[src/rtl/out_buf_pkt_ctrl.sv]
// Output buffer read-side packet framer.
// Drains a FWFT FIFO into sop/eop framed valid/ready packets.
module out_buf_pkt_ctrl #(
  parameter int MAX_PKT      = 64,
  parameter int IDLE_TIMEOUT = 8
) (
  input  logic       clk,
  input  logic       n_rst,
  input  logic       fifo_empty,
  input  logic [7:0] fifo_rdata,
  output logic       fifo_r_enable,
  input  logic       flush,
  input  logic       tx_ready,
  output logic       tx_valid,
  output logic [7:0] tx_data,
  output logic       tx_sop,
  output logic       tx_eop,
  output logic       busy,
  output logic       pkt_done
);

  typedef enum logic [1:0] {
    IDLE,
    STAGED,
    SEND,
    SEND_LAST
  } state_t;

  localparam logic [7:0] MAX_B   = 8'(MAX_PKT);
  localparam logic [7:0] TO_LAST = 8'(IDLE_TIMEOUT - 1);

  state_t     state;
  logic [7:0] stage;
  logic [7:0] cnt;
  logic [7:0] timer;
  logic       sop_flag;
  logic       last_now;

  // Cap and flush win over a waiting byte; timeout only when starved.
  assign last_now = (cnt == MAX_B) || flush ||
                    (fifo_empty && (timer == TO_LAST));

  assign busy = (state != IDLE);

  assign fifo_r_enable = n_rst && !fifo_empty &&
                         ((state == IDLE) ||
                          ((state == SEND) && tx_ready));

  always_ff @(posedge clk or negedge n_rst) begin
    if (!n_rst) begin
      state    <= IDLE;
      stage    <= 8'd0;
      cnt      <= 8'd0;
      timer    <= 8'd0;
      sop_flag <= 1'b0;
      tx_valid <= 1'b0;
      tx_data  <= 8'd0;
      tx_sop   <= 1'b0;
      tx_eop   <= 1'b0;
      pkt_done <= 1'b0;
    end else begin
      pkt_done <= 1'b0;
      unique case (state)
        IDLE: begin
          if (!fifo_empty) begin
            stage    <= fifo_rdata;
            cnt      <= 8'd1;
            sop_flag <= 1'b1;
            timer    <= 8'd0;
            state    <= STAGED;
          end
        end
        STAGED: begin
          if (last_now) begin
            tx_valid <= 1'b1;
            tx_data  <= stage;
            tx_sop   <= sop_flag;
            tx_eop   <= 1'b1;
            state    <= SEND_LAST;
          end else if (!fifo_empty) begin
            tx_valid <= 1'b1;
            tx_data  <= stage;
            tx_sop   <= sop_flag;
            tx_eop   <= 1'b0;
            state    <= SEND;
          end else begin
            timer <= timer + 8'd1;
          end
        end
        SEND: begin
          if (tx_ready) begin
            tx_valid <= 1'b0;
            tx_sop   <= 1'b0;
            stage    <= fifo_rdata;
            cnt      <= cnt + 8'd1;
            sop_flag <= 1'b0;
            timer    <= 8'd0;
            state    <= STAGED;
          end
        end
        SEND_LAST: begin
          if (tx_ready) begin
            tx_valid <= 1'b0;
            tx_sop   <= 1'b0;
            tx_eop   <= 1'b0;
            pkt_done <= 1'b1;
            cnt      <= 8'd0;
            state    <= IDLE;
          end
        end
        default: state <= IDLE;
      endcase
    end
  end

endmodule

[config.mk]
export PLATFORM = asap7
export DESIGN_NAME = out_buf_pkt_ctrl
export DESIGN_NICKNAME = d
export VERILOG_FILES = /design/src/rtl/out_buf_pkt_ctrl.sv
export SDC_FILE = /design/constraint.sdc
export NUM_CORES = 1
export LEC_CHECK = 0
export BUFFER_PORTS_ARGS = -buffer_cell BUFx2_ASAP7_75t_R
export CORE_UTILIZATION = 50
export CORNER = BC
export CTS_BUF_LIST = BUFx8_ASAP7_75t_R BUFx16f_ASAP7_75t_R
export DETAILED_ROUTE_END_ITERATION = 10
export HOLD_SLACK_MARGIN = 2.0
export PLACE_DENSITY_LB_ADDON = 0.12
export SYNTH_ARGS = -nofsm -noshare
export SYNTH_HDL_FRONTEND = slang
export SYNTH_SLANG_ARGS = --single-unit
[constraint.sdc]
# times in ps, capacitances in fF
create_clock -name clk -period 229 [get_ports clk]
set_input_delay 34.35 -clock clk [delete_from_list [all_inputs] [get_ports clk]]
set_output_delay 34.35 -clock clk [all_outputs]
set_load 2 [all_outputs]
# Word level (Yosys, flattened, before mapping)
# Cells that the tools add are included.
dict set report op_classes {
  addsub 2
  eq_ne 13
  mux 32
  reduce_logical 23
}
# cell n
set ops {}
lappend ops {{$mux 8} 10}
lappend ops {{$pmux 8 s3} 2}
lappend ops {{$add 8x1->8 const B} 2}
lappend ops {{$pmux 8 s2} 1}
lappend ops {{$mux 2} 5}
lappend ops {{$ne 2x2->1 const B} 5}
lappend ops {{$mux 1} 9}
lappend ops {{$reduce_and 3->1} 3}
lappend ops {{$eq 8x3->1 const B} 1}
lappend ops {{$eq 8x7->1 const B} 1}
lappend ops {{$pmux 1 s2} 4}
lappend ops {{$pmux 2 s4} 1}
lappend ops {{$reduce_and 4->1} 2}
lappend ops {{$reduce_bool 2->1} 4}
lappend ops {{$reduce_bool 3->1} 2}
lappend ops {{$reduce_and 5->1} 1}
lappend ops {{$eq 2x2->1 const B} 2}
lappend ops {{$logic_and 1x1->1} 4}
lappend ops {{$ne 2x1->1 const B} 2}
lappend ops {{$logic_or 1x1->1} 3}
lappend ops {{$ne 3x3->1 const B} 1}
lappend ops {{$eq 2x1->1 const B} 1}
lappend ops {{$logic_not 2->1} 1}
lappend ops {{$reduce_and 2->1} 1}
lappend ops {{2 further kinds} 2}
dict set report totals {
  register_bits 39
  output_inout_bits 14
  wordCells 80
}

# Logic depth before layout (Yosys ltp)
# Gate-level depths: netlist of the first run.
dict set report logic_depth {
  depth_word 5
  ltp_mapped 6
}

# Worst setup path after synthesis of the first run
# OpenSTA, ideal clock, no wires.
dict set report synth_path {
  path_type {reg2reg}
  from {register timer[0]}
  to {register tx_sop}
  setup_ps 14.8
  t_arrival_ps 187.7
  required_ps 214.2
  setup_slack_ps 26.5
  path_stages_with_launch 7
  cell_sequence {DFFASRHQNx1 -> NOR3x1 -> AND4x1 -> OR4x2 -> NAND2x2 -> BUFx6f -> AO32x2}
}
dict set report synth_between {
  elab_chain_len 5
  elab_cells_between_ends 7
  cone_classes {eq/ne: 2; mux: 2; reduce/logical: 3}
}
# element line
set synth_rtl {}
lappend synth_rtl {{start: declaration} 35} ;# logic [7:0] timer;
lappend synth_rtl {{start signal: assignment} 87} ;# timer <= timer + 8'd1;
lappend synth_rtl {{$eq 8x3->1 (*)} 41} ;# (fifo_empty && (timer == TO_LAST));
lappend synth_rtl {{$logic_and 1x1->1 (*)} 41}
lappend synth_rtl {{$logic_or 1x1->1 (*)} 40} ;# assign last_now = (cnt == MAX_B) || flush ||
lappend synth_rtl {{$ne 3x3->1 (no source line) or $mux 1 (tied branches)} -}
lappend synth_rtl {{$reduce_and 3->1 (no source line) or $pmux 1 s2 (tied branches)} -}
lappend synth_rtl {{end signal: assignment} 77} ;# tx_sop <= sop_flag;
lappend synth_rtl {{end signal: assignment} 83} ;# tx_sop <= sop_flag;
lappend synth_rtl {{end: declaration} 16} ;# output logic tx_sop,
# Every way passes the cells marked *; elsewhere a longest branch is shown, timed or not.
# A chain may end at the register's enable or synchronous reset.

# Worst setup path after layout of the first run
dict set report layout_path {
  from {register cnt[4]}
  to {register tx_data[5]}
}
dict set report layout_between {
  elab_chain_len 5
  elab_cells_between_ends 6
  cone_classes {eq/ne: 2; mux: 1; reduce/logical: 3}
}
# element line
set layout_rtl {}
lappend layout_rtl {{start: declaration} 34} ;# logic [7:0] cnt;
lappend layout_rtl {{start signal: assignment} 95} ;# cnt <= cnt + 8'd1;
lappend layout_rtl {{$eq 8x7->1 (*)} 40}
lappend layout_rtl {{$logic_or 1x1->1 (*) (2 in series)} 40}
lappend layout_rtl {{$ne 2x1->1 (no source line)} -}
lappend layout_rtl {{$reduce_and 2->1 (no source line)} -}
lappend layout_rtl {{end signal: assignment} 76} ;# tx_data <= stage;
lappend layout_rtl {{end signal: assignment} 82} ;# tx_data <= stage;
lappend layout_rtl {{end: declaration} 15} ;# output logic [7:0] tx_data,
# Marks and branches as above.

==> results of run 1 <==
-- registers in the layout (all words and copies together), names as in the netlist --
register,cells
cnt,8
timer,8
stage,8
tx_valid,1
tx_eop,1
sop_flag,1
state,2
pkt_done,1
tx_sop,1
tx_data,8
-- Yosys cell counts (3+ instances only) --
cell type and number:
NOR2x1 10, OR2x2 7, OA21x2 5, NAND2x1 11, AO32x1 3, OR4x1 7, AND4x1 4, XOR2x2 3
AND3x1 14, AND2x2 6, INVx1 25, AO21x1 12, BUFx2 3, OAI21x1 5, AOI21x1 10, OA211x2 4
OR3x1 6, DFFASRHQNx1 39
-- per-layer routing --
metal | part of all wire (%) | up-vias | global-route usage [%]
M7 | 0 | - | 0
M6 | 0 | 0 | 0
M5 | 3.1 | 0 | 1.99
M4 | 8.9 | 23 | 2.68
M3 | 50 | 105 | 14.9
M2 | 37 | 1118 | 16.4
M1 | - | 778 | -
-- worst max-delay path, stage by stage, from the launching register on --
cell	delay [ps]
DFFASRHQNx1	52
AND4x1	19
AND5x2	27
OR4x2	47
BUFx3	23
AND3x1	15
AOI21x1	9
-- cell families after synthesis --
| family | share of synthesized area, % |
|---|---|
| xor gates and xnor gates | 2.19 |
| buffers and inverters | 6.52 |
| AOI/OAI and AO/OA | 16.9 |
| DFF | 50.5 |
| other | 0.149 |
| and+or+nand+nor | 23.8 |
-- final timing paths --
kind | endpoint | slack (ps) | depth (start not counted)
worst max register to register | tx_data[5] | 20 | 6
worst max-delay path | tx_data[5] | 20 | 6
worst min register to register | sop_flag | 40 | 1
max in group asynchronous | cnt[5] | 184 | 2
worst min-delay path | stage[3] | 10 | 2
min in group asynchronous | tx_data[4] | 24 | 2
-- cell type report --
cell class                      count  area [µm²]  area share, %
Timing Repair Buffer               37        2.86           7.98
Multi-Input combinational cell    121        12.5           35.0
Sequential cell                    39        14.8           41.3
Tie cell                           39        1.71           4.76
Clock inverter                      3       0.190          0.529
Inverter                           27        1.22           3.42
Clock buffer                        5       0.875           2.44
Tap cell                           56        1.63           4.56
-- through the flow --
step	utilization [%]	power (W)	hold slack (ps)
after global placement	60.4	0.000951	38.0
final	62.2	0.00114	10.2
after floorplan	-	0.000846	17.4
after global routing	62.2	0.00118	9.53
after detailed placement	60.4	0.000954	39.2
after CTS	62.2	0.00115	10.3
-- power by group through the flow --
stage | Clock [W] | Combinational [W] | Sequential, W
after global placement | 0 | 0.000505 | 0.000446
after CTS | 0.000196 | 0.000510 | 0.000441
after floorplan | 0 | 0.000413 | 0.000433
after global routing | 0.000203 | 0.000533 | 0.000446
final | 0.000195 | 0.000507 | 0.000440
after detailed placement | 0 | 0.000509 | 0.000446
==> results.toml, run 1 <==
[floorplanning]
initial_utilization_pct = 50.9
floorplan.rows = 28
ios = 27
chipWidth_um = 9.65
die_area_um2 = 93.2
floorplan.core_area_um2 = 57.6
chipHeight_um = 9.65

[status]
run_status = "finished, final reports clean"

[clocking]
cts.root.buffer_cell = "BUFx8"
clockBufferDepth = 2
clock_tree_from_tritoncts = "built"
cts-resized-gates = 0
htree_num_levels = 2
clkSinkCount = 39
postCtsHoldBufs = 0
insertion_delay_ps = 36
cts_made_buffers = 5
clk_transition_reported_paths_ps = 13
post-cts-setup-buffer-count = 0

[synth]
yosys.area.top_type_share_pct = 50.5
netlist-cell-type-count = 35
ys_seq_elements = 39
synth-seq-area-share_pct = 50.5
post_synth_inst_count = 195
ys.flop_type = "DFFASRHQNx1"
synth_area_per_cell_um2 = 0.150
netlist_top_cells_area = "DFFASRHQNx1 (50%), AND3x1 (4.2%), AOI21x1 (4.0%), INVx1 (3.7%), AO21x1 (3.6%)"
netlist.top_cell.by_area = "DFFASRHQNx1"
yosysWarnings = 1
asyncSetResetFlopFracSynth_pct = 100
synth_area_um2 = 29.3

[timing]
rsz0062_at_grt = "no"
report.final.slew_viol_count = 0
fin_ws_ps = 19.6
slew_headroom_pct = 73.0
final_min_period_over_clock_period_pct = 91.5
clock.fmax_mhz = 4770
finClkSkew_ps = 1.95
final_hold_viol_count = 0
period_needed_ps = 209
setup_total_negative_slack_ps = 0
worst-slew-pin-transition_ps = 86.4
finalSetupViolCount = 0

[route]
vias = 2024
final_antenna_net_count = 0
drtPass1Iterations = 3
m4_wire_len_um = 46
wl_m2_um = 192
wirelength_um = 514
post-route-drc-count = 0
drt_first_iter_violations = 42
drt-wirelength-per-cell_um = 1.57
route.detailed.vias_per_inst = 6.19
detailroute.wirelength.m3_um = 259

[critical_path]
ws_path_type = "reg2reg"
cp_data_required_time_ps = 251
timing.critical_path.from_type = "register"
critical_path.reg2reg.startpoint = "cnt[4]"
timing.critical_path.arrival_ps = 231
critical_path.startpoint = "cnt[4]"
crit_path_end_kind = "register"
cp_max_fo = 10

[final_layout]
final_layout_size_suffix_gt1_share_pct = 28.8
final_design_area_no_fill_um2 = 35.8
synthToLayoutAreaGrowth_pct = 22.3
number_of_antenna_diodes = 0
finalNonFillerCells = 327
nNetsFinal = 283
fillCellCount = 306
final_cell_mix = "DFFASRHQNx1 (39), TIEHIx1 (39), INVx1 (26), BUFx2 (26), AND3x1 (14)"

[grt]
track_usage_pct = 7.37
grt_overflow = 0
largest_net_degree_at_the_start_of_global_routing = 40
number_of_global_route_vias_before_repair = 1882
wire_length_of_the_first_global_routing_pass_um = 859

[power_and_ir_drop]
power_per_cell_area_nw_per_um2 = 31900
peak_supply_drop_mv = 7.64
power.combinational.fraction_pct = 44.4
power_switching_share_pct = 38.8
power.share.clock_pct = 17.0
cellLeakagePower_nw = 16.5
p_sw_w = 0.000443
sequentialPowerShare_pct = 38.6
power.internal_w = 0.000700

[placement]
io_buffers = 26
place.gp.congestion = 0.549
placedInstanceArea_um2 = 34.7
dpl_worst_slack_ps = 23.8
place.detailed.hpwl_um = 387
placed_cells = 319

[min_path]
min_from = "fifo_rdata[3]"
hold_path.class = "in2reg"

[job]
drv_cap = 0
Power figures use the tool's default switching activity.
==> inputs of run 2 (changes only) <==
- PLACE_DENSITY: unset -> 0.72
- PLACE_DENSITY_LB_ADDON: 0.12 -> unset
==> run 2 against run 1 <==
Net effect: sequential power increased by 1%; clock-buffer cell count is the same; worst setup slack lost 0.13 ps; global-route usage about the same; flip-flop and latch count is the same; cell area shrank 0.37%; critical path depth down 2; clock skew shrank 0.069 ps; combinational power is 3% lower; total power shrank 0.25%; non-clock buffer count is 2 lower.
==> results.toml, run 2 (synthesis results as in run 1) <==
[job]
drv_cap = 0

[route]
drt-wirelength-per-cell_um = 1.57
wirelength_um = 509
final_antenna_net_count = 0
vias = 2011
drtPass1Iterations = 2
drt_first_iter_violations = 22
route.detailed.vias_per_inst = 6.19
post-route-drc-count = 0

[critical_path]
cp.buffers_inverters = 2
cp_max_fo = 6
critical_path.reg2reg.startpoint = "cnt[4]"
worst_path_largest_cell_delay_ps = 59
critical_path.startpoint = "state[1]"
crit_path_top_delay_cell = "DFFASRHQNx1"
timing.critical_path.arrival_ps = 175
cp_data_required_time_ps = 195
crit_path_end_kind = "output port"
timing.critical_path.from_type = "register"
critical_path.cell_chain = "BUFx3 -> OR2x2 -> AND4x1 -> BUFx2"
ws_path_type = "reg2out"
critical-path-top-delay-family = "flip-flops"

[floorplanning]
floorplan.rows = 28
chipHeight_um = 9.65
die_area_um2 = 93.2
floorplan.core_area_um2 = 57.6
initial_utilization_pct = 50.9
ios = 27
chipWidth_um = 9.65

[timing]
setup_total_negative_slack_ps = 0
period_needed_ps = 210
slew_headroom_pct = 69.7
rsz0062_at_grt = "no"
finClkSkew_ps = 1.88
worst-slew-pin-transition_ps = 97.1
fin_ws_ps = 19.4
report.final.slew_viol_count = 0
finalSetupViolCount = 0
final_min_period_over_clock_period_pct = 91.5
final_hold_viol_count = 0
clock.fmax_mhz = 4770

[power_and_ir_drop]
power_per_cell_area_nw_per_um2 = 31900
cellLeakagePower_nw = 16.4
peak_supply_drop_mv = 8.00
design_power_total_w = 0.00114

[placement]
io_buffers = 26
dpl_worst_slack_ps = 26.4
placed_cells = 317
place.gp.congestion = 0.529
place.detailed.hpwl_um = 384
placedInstanceArea_um2 = 34.6

[grt]
grt_overflow = 0
track_usage_pct = 7.40
number_of_global_route_vias_before_repair = 1881
wire_length_of_the_first_global_routing_pass_um = 851
largest_net_degree_at_the_start_of_global_routing = 40

[status]
run_status = "finished, final reports clean"

[clocking]
cts_made_buffers = 5
clock_tree_from_tritoncts = "built"
htree_num_levels = 2
clkSinkCount = 39
insertion_delay_ps = 36
clockBufferDepth = 2
cts-resized-gates = 0
cts.root.buffer_cell = "BUFx8"
clk_transition_reported_paths_ps = 13
postCtsHoldBufs = 0
post-cts-setup-buffer-count = 0

[final_layout]
final_design_area_no_fill_um2 = 35.7
nNetsFinal = 281
final_cell_mix = "DFFASRHQNx1 (39), TIEHIx1 (39), BUFx2 (26), INVx1 (25), AND3x1 (14)"
fillCellCount = 334
finalNonFillerCells = 325
number_of_antenna_diodes = 0
multiInputGateArea_um2 = 12.5
final-seq-area_um2 = 14.8
final_layout_size_suffix_gt1_share_pct = 28.6
synthToLayoutAreaGrowth_pct = 21.9

[min_path]
hold_path.class = "in2reg"
min_from = "fifo_rdata[3]"
run 2: cell count changes in the layout (fill, tap and decap cells not counted), sizes merged:
cell  delta
BUF      -2
run 2: through the flow:
| stage | util, % | hold WS (ps) |
|---|---|---|
| 6_report | 62.0 | 10.3 |
| 5_1_grt | 62.0 | 9.71 |
| 4_1_cts | 62.0 | 10.0 |
| 3_5_place_dp | 60.1 | 39.4 |
| 3_3_place_gp | 60.1 | 38.0 |
| 2_1_floorplan | - | 17.4 |
run 2: metal layers:
metal  global-route usage (%)  wire, µm  part of all wire, %
M2                       16.1       189                   37
M3                       15.3       258                   51
M4                       2.49        41                  8.1
M5                       2.22        21                  4.1
M6                          0         0                    0
M7                          0         0                    0
run 2: area by class of cell:
type | instances | area share (%)
repair buffers | 35 | 7.52
tie cells | 39 | 4.78
flip-flops and latches | 39 | 41.4
clock inverters | 3 | 0.654
clock buffers | 5 | 2.45
well taps | 56 | 4.58
inverters | 27 | 3.43
multi-input cells | 121 | 35.1
run 2: power breakdown:
| group | total, W | switching (W) | internal [W] |
|---|---|---|---|
| clock | 0.000201 | 0.0000950 | 0.000106 |
| combinational | 0.000493 | 0.000262 | 0.000231 |
| sequential | 0.000446 | 0.0000882 | 0.000358 |
run 2: final timing paths:
kind                            endpoint  slack, ps  cells after the start
min in group asynchronous     tx_data[3]         18                      2
setup reg to reg              tx_data[6]         22                      6
max in group asynchronous         cnt[6]        183                      2
hold / removal                  stage[3]         10                      2
setup / recovery           fifo_r_enable         19                      4
hold reg to reg               tx_data[0]         40                      1
==> inputs of run 3 (changes only) <==
- CORE_UTILIZATION: 50 -> 35
- PLACE_DENSITY: 0.72 -> unset
==> run 3 against run 2 <==
Net effect: via count grew 1.5%; clock skew is 0.15 ps lower; global-route usage is 1.8 points lower; clock-buffer cell count is the same; critical path type unchanged; combinational power grew 1%; clock power barely moved.
==> results.toml, run 3 (synthesis results as in run 1) <==
[route]
route.detailed.vias_per_inst = 6.08
wirelength_um = 538
drt_first_iter_violations = 48
drt-wirelength-per-cell_um = 1.60
vias = 2042
post-route-drc-count = 0
drtPass1Iterations = 3
final_antenna_net_count = 0

[min_path]
hold_path_depth = 2
hold_path.class = "in2reg"
worstHoldEndpoint = "stage[6]"
min_from = "fifo_rdata[6]"

[timing]
worst-slew-pin-transition_ps = 93.6
final_min_period_over_clock_period_pct = 92.2
clock.fmax_mhz = 4740
finClkSkew_ps = 1.73
finalSetupViolCount = 0
slew_headroom_pct = 70.7
final_hold_viol_count = 0
setup_total_negative_slack_ps = 0
rsz0062_at_grt = "no"
period_needed_ps = 211
report.final.slew_viol_count = 0

[clocking]
insertion_delay_ps = 36
clockBufferDepth = 2
cts-resized-gates = 0
post-cts-setup-buffer-count = 0
clock_tree_from_tritoncts = "built"
cts_made_buffers = 5
cts.root.buffer_cell = "BUFx8"
htree_num_levels = 2
postCtsHoldBufs = 0
clkSinkCount = 39
clk_transition_reported_paths_ps = 13

[job]
drv_cap = 0

[critical_path]
timing.reg2reg.worst_path_depth = 6
timing.critical_path.arrival_ps = 177
cp_data_required_time_ps = 195
cp.buffers_inverters = 2
ws_path_type = "reg2out"
worst_path_largest_cell_delay_ps = 62
crit_path_end_kind = "output port"
regToRegSetupSlack_ps = 22
timing.rr.end = "tx_data[7]"
critical_path.reg2reg.startpoint = "cnt[4]"
critical_path.cell_chain = "BUFx3 -> OR2x2 -> AND4x1 -> BUFx2"
timing.critical_path.from_type = "register"
cp_max_fo = 7
crit_path_top_delay_cell = "DFFASRHQNx1"
critical-path-top-delay-family = "flip-flops"

[grt]
number_of_global_route_vias_before_repair = 1928
track_usage_pct = 5.63
wire_length_of_the_first_global_routing_pass_um = 886
largest_net_degree_at_the_start_of_global_routing = 40
grt_overflow = 0

[final_layout]
synthToLayoutAreaGrowth_pct = 23.2
final_layout_size_suffix_gt1_share_pct = 28.9
final-seq-area_um2 = 14.8
fillCellCount = 439
nNetsFinal = 282
finalNonFillerCells = 336
multiInputGateArea_um2 = 12.5
final_cell_mix = "DFFASRHQNx1 (39), TIEHIx1 (39), BUFx2 (26), INVx1 (25), AND3x1 (14)"
number_of_antenna_diodes = 0

[power_and_ir_drop]
power_switching_share_pct = 39.1
power.combinational.fraction_pct = 43.4
p_sw_w = 0.000448
peak_supply_drop_mv = 6.14
power.share.clock_pct = 17.8
sequentialPowerShare_pct = 38.8
cellLeakagePower_nw = 16.5
power.internal_w = 0.000698
power_per_cell_area_nw_per_um2 = 31800

[floorplanning]
floorplan.core_area_um2 = 80.8
chipHeight_um = 11.1
initial_utilization_pct = 36.2
chipWidth_um = 11.1
ios = 27
die_area_um2 = 124
floorplan.rows = 33

[placement]
placed_cells = 328
io_buffers = 26
place.gp.congestion = 0.517
place.detailed.hpwl_um = 405

[status]
run_status = "finished, final reports clean"
-- run 3: changes by cell type in the layout (fill, tap and decap cells not counted) --
cell   delta
BUFx3     +1
-- run 3: per-layer routing --
layer / routed length (µm) / track usage (%)
M6: 0 / 0
M4: 42 / 1.96
M7: 0 / 0
M5: 17 / 2.00
M2: 209 / 11.9
M3: 268 / 11.5
-- run 3: worst max path at each step --
stage	startpoint	end	slack, ps	cells after the start
finish	state[1]	fifo_r_enable	18	4
global route	state[1]	fifo_r_enable	11	4
detailed placement	cnt[4]	tx_data[2]	26	6
global placement	timer[0]	timer[7]	27	5
CTS	state[1]	fifo_r_enable	17	4
floorplan	timer[0]	tx_sop	26	6
-- run 3: cell type report --
cell class | count | share of cell area, %
tie cells | 39 | 4.73
well taps | 66 | 5.34
inverters | 27 | 3.40
repair buffers | 36 | 7.68
clock buffers | 5 | 2.43
clock inverters | 3 | 0.647
flip-flops and latches | 39 | 41.0
multi-input cells | 121 | 34.8
-- run 3: worst register-to-register path, stage by stage, from the launching register on --
cell	delay, ps
DFFASRHQNx1	52
AND4x1	20
AND5x2	27
OR4x2	43
BUFx3	25
AND3x1	17
AOI21x1	9
-- run 3: power by group through the flow --
stage	combinational (W)	sequential [W]	clock [W]
after CTS	0.000501	0.000445	0.000206
after global placement	0.000497	0.000450	0
final	0.000498	0.000445	0.000204
after floorplan	0.000413	0.000433	0
after global routing	0.000527	0.000451	0.000213
after detailed placement	0.000500	0.000451	0
-- run 3: through the flow --
stage	area, µm²	power (W)	hold slack (ps)	worst slack [ps]	utilization (%)
after CTS	36.1	0.00115	9.05	16.6	44.6
final	36.1	0.00115	9.78	17.9	44.6
after global placement	34.9	0.000946	38.0	27.5	43.2
after floorplan	30.9	0.000846	17.4	26.5	-
after detailed placement	34.9	0.000951	38.3	25.9	43.2
after global routing	36.1	0.00119	8.34	11.4	44.6
